==> src/rtl/sum4_pkg.sv <==
// Shared widths, FSM encoding and delay-line entry format for the
// sum4 adder self-test traffic source / checker.
package sum4_pkg;

   localparam int OPW   = 6;
   localparam int SUMW  = 8;
   localparam int LFSRW = 24;

   typedef enum logic [1:0] {
      ST_IDLE  = 2'd0,
      ST_RUN   = 2'd1,
      ST_DRAIN = 2'd2,
      ST_DONE  = 2'd3
   } state_t;

   typedef struct packed {
      logic            valid;
      logic [7:0]      idx;
      logic [SUMW-1:0] exp;
   } dl_entry_t;

endpackage

==> src/rtl/sum4_pipe_tester_lfsr24.sv <==
// 24-bit Fibonacci LFSR, taps x^24+x^23+x^22+x^17+1.
// load has priority over enable; reset and load both restore SEED.
module lfsr24
   import sum4_pkg::*;
#(
   parameter logic [LFSRW-1:0] SEED = 24'h5A3C96
) (
   input  logic             clk,
   input  logic             rst,
   input  logic             load,
   input  logic             enable,
   output logic [LFSRW-1:0] state
);

   logic [LFSRW-1:0] lfsr_q;
   logic [LFSRW-1:0] lfsr_d;
   logic             fb;

   always_comb begin
      fb     = lfsr_q[23] ^ lfsr_q[22] ^ lfsr_q[21] ^ lfsr_q[16];
      lfsr_d = lfsr_q;
      if (load) begin
         lfsr_d = SEED;
      end else if (enable) begin
         lfsr_d = {lfsr_q[LFSRW-2:0], fb};
      end
   end

   always_ff @(posedge clk or posedge rst) begin
      if (rst) begin
         lfsr_q <= SEED;
      end else begin
         lfsr_q <= lfsr_d;
      end
   end

   assign state = lfsr_q;

endmodule

==> src/rtl/sum4_pipe_tester.sv <==
// Drives pseudo-random operand sets into the 4-operand adder and checks
// its result against a latency-matched expected-sum delay line.
module sum4_pipe_tester
   import sum4_pkg::*;
#(
   parameter int               NUM_VECTORS = 64,
   parameter int               DUT_LAT     = 4,
   parameter logic [LFSRW-1:0] SEED        = 24'h5A3C96
) (
   input  logic            clk,
   input  logic            rst,
   input  logic            start,
   output logic [OPW-1:0]  a,
   output logic [OPW-1:0]  b,
   output logic [OPW-1:0]  c,
   output logic [OPW-1:0]  d,
   input  logic [SUMW-1:0] y,
   output logic            busy,
   output logic            done,
   output logic            pass,
   output logic [7:0]      err_count,
   output logic [7:0]      first_err_idx
);

   localparam logic [7:0] NV8  = 8'(NUM_VECTORS);
   localparam logic [7:0] LAT8 = 8'(DUT_LAT);

   state_t          state_q, state_d;
   logic [7:0]      idx_q, idx_d;
   logic [7:0]      drain_q, drain_d;
   logic [7:0]      err_q, err_d;
   logic [7:0]      first_q, first_d;
   logic            pass_q, pass_d;
   logic [OPW-1:0]  a_q, a_d, b_q, b_d, c_q, c_d, d_q, d_d;
   dl_entry_t       dl_q [DUT_LAT+1];
   dl_entry_t       dl_d [DUT_LAT+1];

   logic            launch;
   logic [7:0]      launch_idx;
   logic [LFSRW-1:0] lfsr_state;
   dl_entry_t       dl_out;

   // The LFSR sits at SEED whenever it is not stepping, so the launch at
   // the start-accept edge already uses SEED with no extra cycle.
   lfsr24 #(.SEED(SEED)) u_lfsr (
      .clk    (clk),
      .rst    (rst),
      .load   (!launch),
      .enable (launch),
      .state  (lfsr_state)
   );

   assign dl_out = dl_q[DUT_LAT];

   // Next-state process; checker update first, start-accept clear overrides it.
   always_comb begin
      state_d    = state_q;
      idx_d      = idx_q;
      drain_d    = drain_q;
      err_d      = err_q;
      first_d    = first_q;
      pass_d     = pass_q;
      launch     = 1'b0;
      launch_idx = idx_q;

      if (dl_out.valid && (y != dl_out.exp)) begin
         if (err_q != 8'hFF) err_d = err_q + 8'd1;
         if (err_q == 8'd0)  first_d = dl_out.idx;
      end

      case (state_q)
         ST_IDLE: begin
            if (start) begin
               launch     = 1'b1;
               launch_idx = 8'd0;
               idx_d      = 8'd1;
               drain_d    = 8'd0;
               err_d      = 8'd0;
               first_d    = 8'd0;
               pass_d     = 1'b0;
               state_d    = ST_RUN;
            end
         end
         ST_RUN: begin
            if (idx_q == NV8) begin
               drain_d = 8'd0;
               state_d = ST_DRAIN;
            end else begin
               launch = 1'b1;
               idx_d  = idx_q + 8'd1;
            end
         end
         ST_DRAIN: begin
            if (drain_q == LAT8) begin
               pass_d  = (err_d == 8'd0);
               state_d = ST_DONE;
            end else begin
               drain_d = drain_q + 8'd1;
            end
         end
         ST_DONE: state_d = ST_IDLE;
         default: state_d = ST_IDLE;
      endcase
   end

   always_comb begin
      a_d = launch ? lfsr_state[5:0]   : '0;
      b_d = launch ? lfsr_state[11:6]  : '0;
      c_d = launch ? lfsr_state[17:12] : '0;
      d_d = launch ? lfsr_state[23:18] : '0;
      dl_d[0].valid = launch;
      dl_d[0].idx   = launch_idx;
      dl_d[0].exp   = SUMW'(a_d) + SUMW'(b_d) + SUMW'(c_d) + SUMW'(d_d);
      for (int i = 1; i <= DUT_LAT; i++) begin
         dl_d[i] = dl_q[i-1];
      end
   end

   always_ff @(posedge clk or posedge rst) begin
      if (rst) begin
         state_q <= ST_IDLE;
         idx_q   <= '0;
         drain_q <= '0;
         err_q   <= '0;
         first_q <= '0;
         pass_q  <= 1'b0;
         a_q     <= '0;
         b_q     <= '0;
         c_q     <= '0;
         d_q     <= '0;
         for (int i = 0; i <= DUT_LAT; i++) begin
            dl_q[i] <= '0;
         end
      end else begin
         state_q <= state_d;
         idx_q   <= idx_d;
         drain_q <= drain_d;
         err_q   <= err_d;
         first_q <= first_d;
         pass_q  <= pass_d;
         a_q     <= a_d;
         b_q     <= b_d;
         c_q     <= c_d;
         d_q     <= d_d;
         for (int i = 0; i <= DUT_LAT; i++) begin
            dl_q[i] <= dl_d[i];
         end
      end
   end

   // Output decode process.
   always_comb begin
      busy = (state_q == ST_RUN) || (state_q == ST_DRAIN);
      done = (state_q == ST_DONE);
   end

   assign a             = a_q;
   assign b             = b_q;
   assign c             = c_q;
   assign d             = d_q;
   assign pass          = pass_q;
   assign err_count     = err_q;
   assign first_err_idx = first_q;

endmodule

==> config.mk <==
export PLATFORM = ihp-sg13g2
export DESIGN_NAME = sum4_pipe_tester
export DESIGN_NICKNAME = d
export VERILOG_FILES = /design/src/rtl/sum4_pkg.sv /design/src/rtl/sum4_pipe_tester_lfsr24.sv /design/src/rtl/sum4_pipe_tester.sv
export SDC_FILE = /design/constraint.sdc
export NUM_CORES = 1
export LEC_CHECK = 0
export ABC_AREA = 1
export ABC_CLOCK_PERIOD_IN_PS = 4300
export BUFFER_PORTS_ARGS = -buffer_cell sg13g2_buf_2
export CAP_MARGIN = 0
export CORE_UTILIZATION = 55
export DETAILED_ROUTE_END_ITERATION = 10
export MAX_ROUTING_LAYER = Metal4
export PLACE_DENSITY = 0.78
export SYNTH_ARGS = -nofsm -noshare
export SYNTH_HDL_FRONTEND = slang
export SYNTH_SLANG_ARGS = --single-unit
==> constraint.sdc <==
create_clock -name clk -period 4.3 [get_ports clk]
set_clock_uncertainty 0.2 [all_clocks]
set_input_delay 0.645 -clock clk [delete_from_list [all_inputs] [get_ports clk]]
set_output_delay 0.645 -clock clk [all_outputs]
set_load 0.03 [all_outputs]
==> flow_summary.json, run 1 <==
{
  "std_cell_rows": 37,
  "synth_seq_area_share_pct": 69.8,
  "drt-total-wl_um": 17200,
  "worst_ep_required_time_ps": 4340,
  "violations": "hold timing, fanout limit",
  "placed_area_um2": 11500,
  "hold_start": "dl_d[3]",
  "worst_slew_pin_slew_ps": 444,
  "grt_pass1_vias": 4285,
  "grt_overflow": 0,
  "hp-class": "reg2reg",
  "dp_hpwl_um": 10900,
  "syn-instance-count": 544,
  "synth_warnings": 1,
  "drive_above_1_share_pct": 16.9,
  "htree_levels": 5,
  "hold_ws_ps": -1.34,
  "synth.top_cell.area_share_pct": 69.8,
  "syn-num-nets": 555,
  "n_antenna_cell": 0,
  "start_util_pct": 55.8,
  "hold_viol": 2,
  "crit_type": "reg2reg",
  "clock-sinks": 157,
  "fillers": 805,
  "finish.utilization_pct": 70.9,
  "crit_path_end_kind": "flop",
  "io_pins": 54,
  "cts_tree": "built",
  "clkTransAtPathRegs_ps": 20,
  "gp_routability_congestion": 0.617,
  "final_max_slew_viol_count": 0,
  "synth.cell_area_um2": 11000,
  "die_h_um": 177,
  "regToRegStartpoint": "idx_q[6]",
  "taps": 0,
  "syn_to_final_growth_pct": 27.0,
  "cts_setup_buffers": 0,
  "period_needed_ps": 2670,
  "drv_fanout": 1,
  "die_area_um2": 31200,
  "firstDrtPassIters": 4,
  "cp_cell_sequence": "inv_1 > nor2_1 > nand2_1 > nor2_1 > nor2b_2 > nor2b_2 > buf_1 > buf_1 > buf_1 > nor2b_2 > xnor2_1 > xnor2_1 > xnor2_1 > xor2_1 > nand2_1 > nand2_1 > nand2_1 > nand2_2 > nand2_2 > nand2_2 > nand2_1 > nand2_1",
  "ys_types": 31,
  "relSlewSlack_pct": 82.3,
  "cp_slowest_cell": "buf_1",
  "clock.fmax_ghz": 0.374,
  "worst_slack_ps": 1630,
  "dr_wl_metal4_um": 444,
  "setup_viol": 0,
  "antenna_found_initial": 0,
  "cts_buffer_depth": 3,
  "syn_avg_cell_area_um2": 20.2,
  "wl_metal3_um": 6680,
  "grt_first_pass_wirelength_um": 28400,
  "outcome": "finished, violations left",
  "wl_metal2_um": 10100,
  "cp.arrival_ps": 2710,
  "cpPeakStageDelay_ps": 210,
  "io_buffers": 53,
  "yosys.cell_count.top_type": "dfrbpq_1",
  "peakVddDrop_mv": 10.3,
  "cpMostUsedCell": "nand2_1",
  "grt_start_max_net_pins": 17,
  "p_per_area_nw_per_um2": 264,
  "design_area_um2": 14000,
  "finalSetupTns_ps": 0,
  "final_nets": 733,
  "p_leak_uw": 0.487,
  "synth.top_cells.by_count": "dfrbpq_1, inv_1, nor2_1",
  "core-area_um2": 19700,
  "dp_slack_ps": 1330,
  "clock-root-buffer": "buf_8",
  "rsz0062_at_grt": "no",
  "worstPathMaxFanout": 8,
  "fin_crit_sh_pct": 62.2,
  "viasPerCell": 5.70,
  "vias": 4123,
  "ant_nets": 0,
  "synth_seq_cells": 157,
  "clock_latency_ps": 360,
  "routedWlPerCell_um": 23.8,
  "ys_top_cells_by_area": "dfrbpq_1, nor2_1, nand2_1, inv_1, a21oi_1",
  "drv_cap": 0,
  "globalRouteTotalUtil_pct": 10.9,
  "ys.flop_type": "dfrbpq_1",
  "drc": 0,
  "critPathLaunch": "idx_q[6]",
  "drt_iter0_markers": 207,
  "cts_buffers": 49,
  "die_x_um": 177,
  "synth_top_cell_by_area": "dfrbpq_1",
  "critPathLaunchType": "flop"
}
## stage by stage
step / cells / hold slack, ps / power (uW)
after floorplan: 544 / -16.4 / 2060
after global placement: 614 / -16.1 / 2100
after detailed placement: 614 / -15.8 / 2110
after CTS: 722 / 0.660 / 3690
after global routing: 723 / 3.15 / 3790
final: 723 / -1.34 / 3690
## worst paths after layout
kind,endpoint,slack (ps),depth (start not counted)
hold reg to reg,dl_out[3],-1,0
hold / removal,dl_out[3],-1,0
setup / recovery,dl_d[57],1630,22
max in group asynchronous,u_lfsr.state[10],2380,7
min in group asynchronous,dl_d[0],410,2
setup reg to reg,dl_d[57],1630,22
## layout by cell type, fill, tap and decap left out, drive strengths merged
cell         instances
inv                 71
and2                 4
nand3               19
a221oi               1
nor4                 6
a22oi                1
nor3                13
o21ai               22
xnor2               14
nor2                73
nand3b               1
xor2                13
nand2               65
nand2b              10
a21oi               31
dlygate4sd3         57
buf                140
a21o                 3
nand4                4
dfrbpq             157
nor2b               17
and3                 1
## state kept, by name (all words and copies together) (netlist names)
| register | cells |
|---|---|
| drain_q | 8 |
| a | 3 |
| u_lfsr.state | 23 |
| idx_q | 8 |
| b | 4 |
| state_q | 2 |
| pass | 1 |
| dl_out | 17 |
| d | 5 |
| first_err_idx | 8 |
| dl_d | 68 |
| c | 2 |
| err_count | 8 |
## layer usage
metal | vias up | GRT usage, % | share of wire [%]
Metal1 | 2199 | - | -
Metal2 | 1835 | 21.7 | 59
Metal3 | 89 | 10.9 | 39
Metal4 | 0 | 0.0436 | 2.6
Metal5 | - | - | 0
## critical path, delay by kind of cell (launching register included)
kind / cells / cell delay (ps)
buf+inv: 4 / 630
flops: 1 / 190
simple gates: 14 / 950
xor+xnor: 4 / 580
## cell families (layout without fill, tap and decap cells)
logic type	after synthesis	count (layout)	share of synthesized area, %
flops	157	157	69.8
simple gates	213	213	16.1
xor+xnor	27	27	3.56
buf+inv	89	268	5.49
compound gates	58	58	5.04
## repair_timing
item,4_1_cts,5_1_grt
hold buffers,56,1
hold endpoints to repair,56,1
gates resized for setup,0,0
## power by group
group | internal [uW] | switching, uW
logic | 53.5 | 110
clock network | 1100 | 482
registers | 1910 | 25.8
total | 3070 | 617
## area by class of cell
cell class | instances | area (um2) | area share [%]
Sequential cell | 157 | 7690 | 55.0
Clock inverter | 3 | 16.3 | 0.117
Multi-Input combinational cell | 298 | 2720 | 19.4
Timing Repair Buffer | 148 | 1690 | 12.1
Inverter | 68 | 372 | 2.66
Clock buffer | 49 | 1500 | 10.8
(Power assumes the default switching activity.)
==> run 2, diff against run 1 <==
--- a/config.mk
+++ b/config.mk
@@ -6,7 +6,7 @@
 export NUM_CORES = 1
 export LEC_CHECK = 0
 export ABC_AREA = 1
-export ABC_CLOCK_PERIOD_IN_PS = 4300
+export ABC_CLOCK_PERIOD_IN_PS = 2600
 export BUFFER_PORTS_ARGS = -buffer_cell sg13g2_buf_2
 export CAP_MARGIN = 0
 export CORE_UTILIZATION = 55
==> constraint.sdc (replaced) <==
create_clock -name clk -period 2.6 [get_ports clk]
set_clock_uncertainty 0.2 [all_clocks]
set_input_delay 0.39 -clock clk [delete_from_list [all_inputs] [get_ports clk]]
set_output_delay 0.39 -clock clk [all_outputs]
set_load 0.03 [all_outputs]
==> run 2 against run 1 <==
  * The flow still finishes with violations (hold timing, fanout limit)
  * Clock-buffer cell count unchanged
  * Sequential cell count unchanged
  * Register-to-register slack lost 1400 ps
  * Utilization grew 1.1 points
  * Worst setup slack got worse by 1400 ps
  * Global-route usage is 0.30 points higher
  * First-iteration DRC count grew 37%
  * Critical endpoint is now dl_d[58]
  * Largest cell class unchanged
==> flow_summary.json, run 2 (same netlist as run 1, synthesis figures left out) <==
{
  "grt_use_metal2_pct": 22.8,
  "grt_first_pass_wirelength_um": 29000,
  "fin_crit_sh_pct": 91.8,
  "die_x_um": 177,
  "crit_path_end_kind": "flop",
  "p_leak_uw": 0.475,
  "hold_start": "dl_d[34]",
  "globalRouteTotalUtil_pct": 11.2,
  "final_max_slew_viol_count": 0,
  "drt-total-wl_um": 18200,
  "syn_to_final_growth_pct": 28.9,
  "taps": 0,
  "layout_commonest_cell": "dfrbpq_1",
  "drv_fanout": 1,
  "clock-sinks": 157,
  "n_antenna_cell": 0,
  "grt_overflow": 0,
  "setup_viol": 0,
  "worst_ep_required_time_ps": 2650,
  "cp.arrival_ps": 2440,
  "p_switching_uw": 1010,
  "worst_slack_ps": 212,
  "clock.fmax_ghz": 0.419,
  "largest_reg_flops": 68,
  "die_h_um": 177,
  "seq_power_share_pct": 52.6,
  "dp_hpwl_um": 11000,
  "drive_above_1_share_pct": 17.4,
  "io_pins": 54,
  "drt_iter0_markers": 284,
  "relSlewSlack_pct": 81.5,
  "cts_buffers": 49,
  "drc": 0,
  "start_util_pct": 55.8,
  "pwr-share-comb_pct": 4.4,
  "clock_latency_ps": 370,
  "p_int_uw": 5080,
  "total_power_uw": 6090,
  "regToRegStartpoint": "idx_q[6]",
  "outcome": "finished, violations left",
  "p_per_area_nw_per_um2": 429,
  "die_area_um2": 31200,
  "core-area_um2": 19700,
  "cts_buffer_depth": 3,
  "stdcell_count": 742,
  "antenna_found_initial": 0,
  "ant_nets": 0,
  "firstDrtPassIters": 4,
  "hold_viol": 1,
  "crit_type": "reg2reg",
  "worstPathMaxFanout": 6,
  "clock_power_share_pct": 43.0,
  "cts_tree": "built",
  "layout_common_cells": "dfrbpq_1, inv_1, nor2_1, dlygate4sd3_1, nand2_1",
  "htree_levels": 5,
  "critPathLaunchType": "flop",
  "critPathLaunch": "idx_q[6]",
  "vias": 4249,
  "grt_busiest_layer": "Metal2",
  "hold_ws_ps": -1.73,
  "worst_slew_pin_slew_ps": 464,
  "clkTransAtPathRegs_ps": 30,
  "viasPerCell": 5.73,
  "routedWlPerCell_um": 24.5,
  "p_sw_share_pct": 16.6,
  "peakVddDrop_mv": 2.97,
  "final_nets": 752,
  "r2r_end": "dl_d[58]",
  "dp_slack_ps": 173,
  "hp-class": "reg2reg",
  "metal4_usage_pct": 0.0581,
  "use_metal3_pct": 10.8,
  "clock-root-buffer": "buf_8",
  "dp.cells": 617,
  "gp_routability_congestion": 0.626,
  "finish.utilization_pct": 72.0,
  "endpoint": "dl_d[58]",
  "grt_start_max_net_pins": 17,
  "ff2ff_path_depth": 23,
  "drv_cap": 0,
  "period_needed_ps": 2390,
  "std_cell_rows": 37,
  "io_buffers": 53,
  "r2r_setup_slack_ps": 210,
  "grt_pass1_vias": 4335,
  "violations": "hold timing, fanout limit"
}
-- run 2: how the worst min path moves through the flow --
stage | end | slack, ps | cells after the start
after floorplan | dl_d[0] | -20 | 0
after global placement | dl_d[22] | -20 | 0
after detailed placement | dl_d[30] | -20 | 0
after CTS | dl_d[9] | 0.8 | 0
after global routing | dl_d[17] | 0.4 | 0
final | dl_d[17] | -2 | 0
-- run 2: repair_timing --
item,in CTS,in global routing
hold endpoints to repair,61,1
hold buffers,61,1
gates resized for setup,0,2
setup buffers,0,11
setup endpoints to repair,0,3
-- run 2: stage by stage --
stage	area [um2]	TNS [ps]
after floorplan	11000	0
after global placement	11600	0
after global routing	14200	-56.8
after CTS	14100	0
final	14200	0
after detailed placement	11600	0
-- run 2: layout make-up --
| class | count | area (um2) |
|---|---|---|
| clock buffer | 49 | 1500 |
| clock inverter | 3 | 16.3 |
| fill | 814 | 5540 |
| inverter | 68 | 374 |
| multi-input combinational | 298 | 2720 |
| sequential | 157 | 7690 |
| timing repair buffer | 167 | 1890 |
-- run 2: per-layer routing --
layer	wire length, um	vias to the layer above
Metal2	10900	1937
Metal1	-	2225
Metal5	0	-
Metal3	6840	87
Metal4	426	0
-- run 2: critical path, stage by stage (launching register included) --
cell and delay, ps:
dfrbpq_1 200, inv_1 80, nor2_1 70, nand2_1 60, nor2_1 80, nor2b_2 60, nor2b_2 140, buf_1 120
buf_2 100, a21oi_1 60, a21oi_1 150, nand2b_2 130, nand2_1 50, nand2_1 50, nand3_1 130, o21ai_1 160
nand2_1 70, nand2_1 60, nand2_1 60, nand2_2 50, nand2_2 60, nand2_2 40, nand2_1 50, nand2_1 30
-- run 2: power by group through the flow --
stage	combinational (uW)	clock (uW)	sequential, uW
floorplan	121	0	3270
global placement	249	0	3220
detailed placement	257	0	3220
CTS	262	2620	3200
global route	292	2750	3210
finish	268	2620	3200
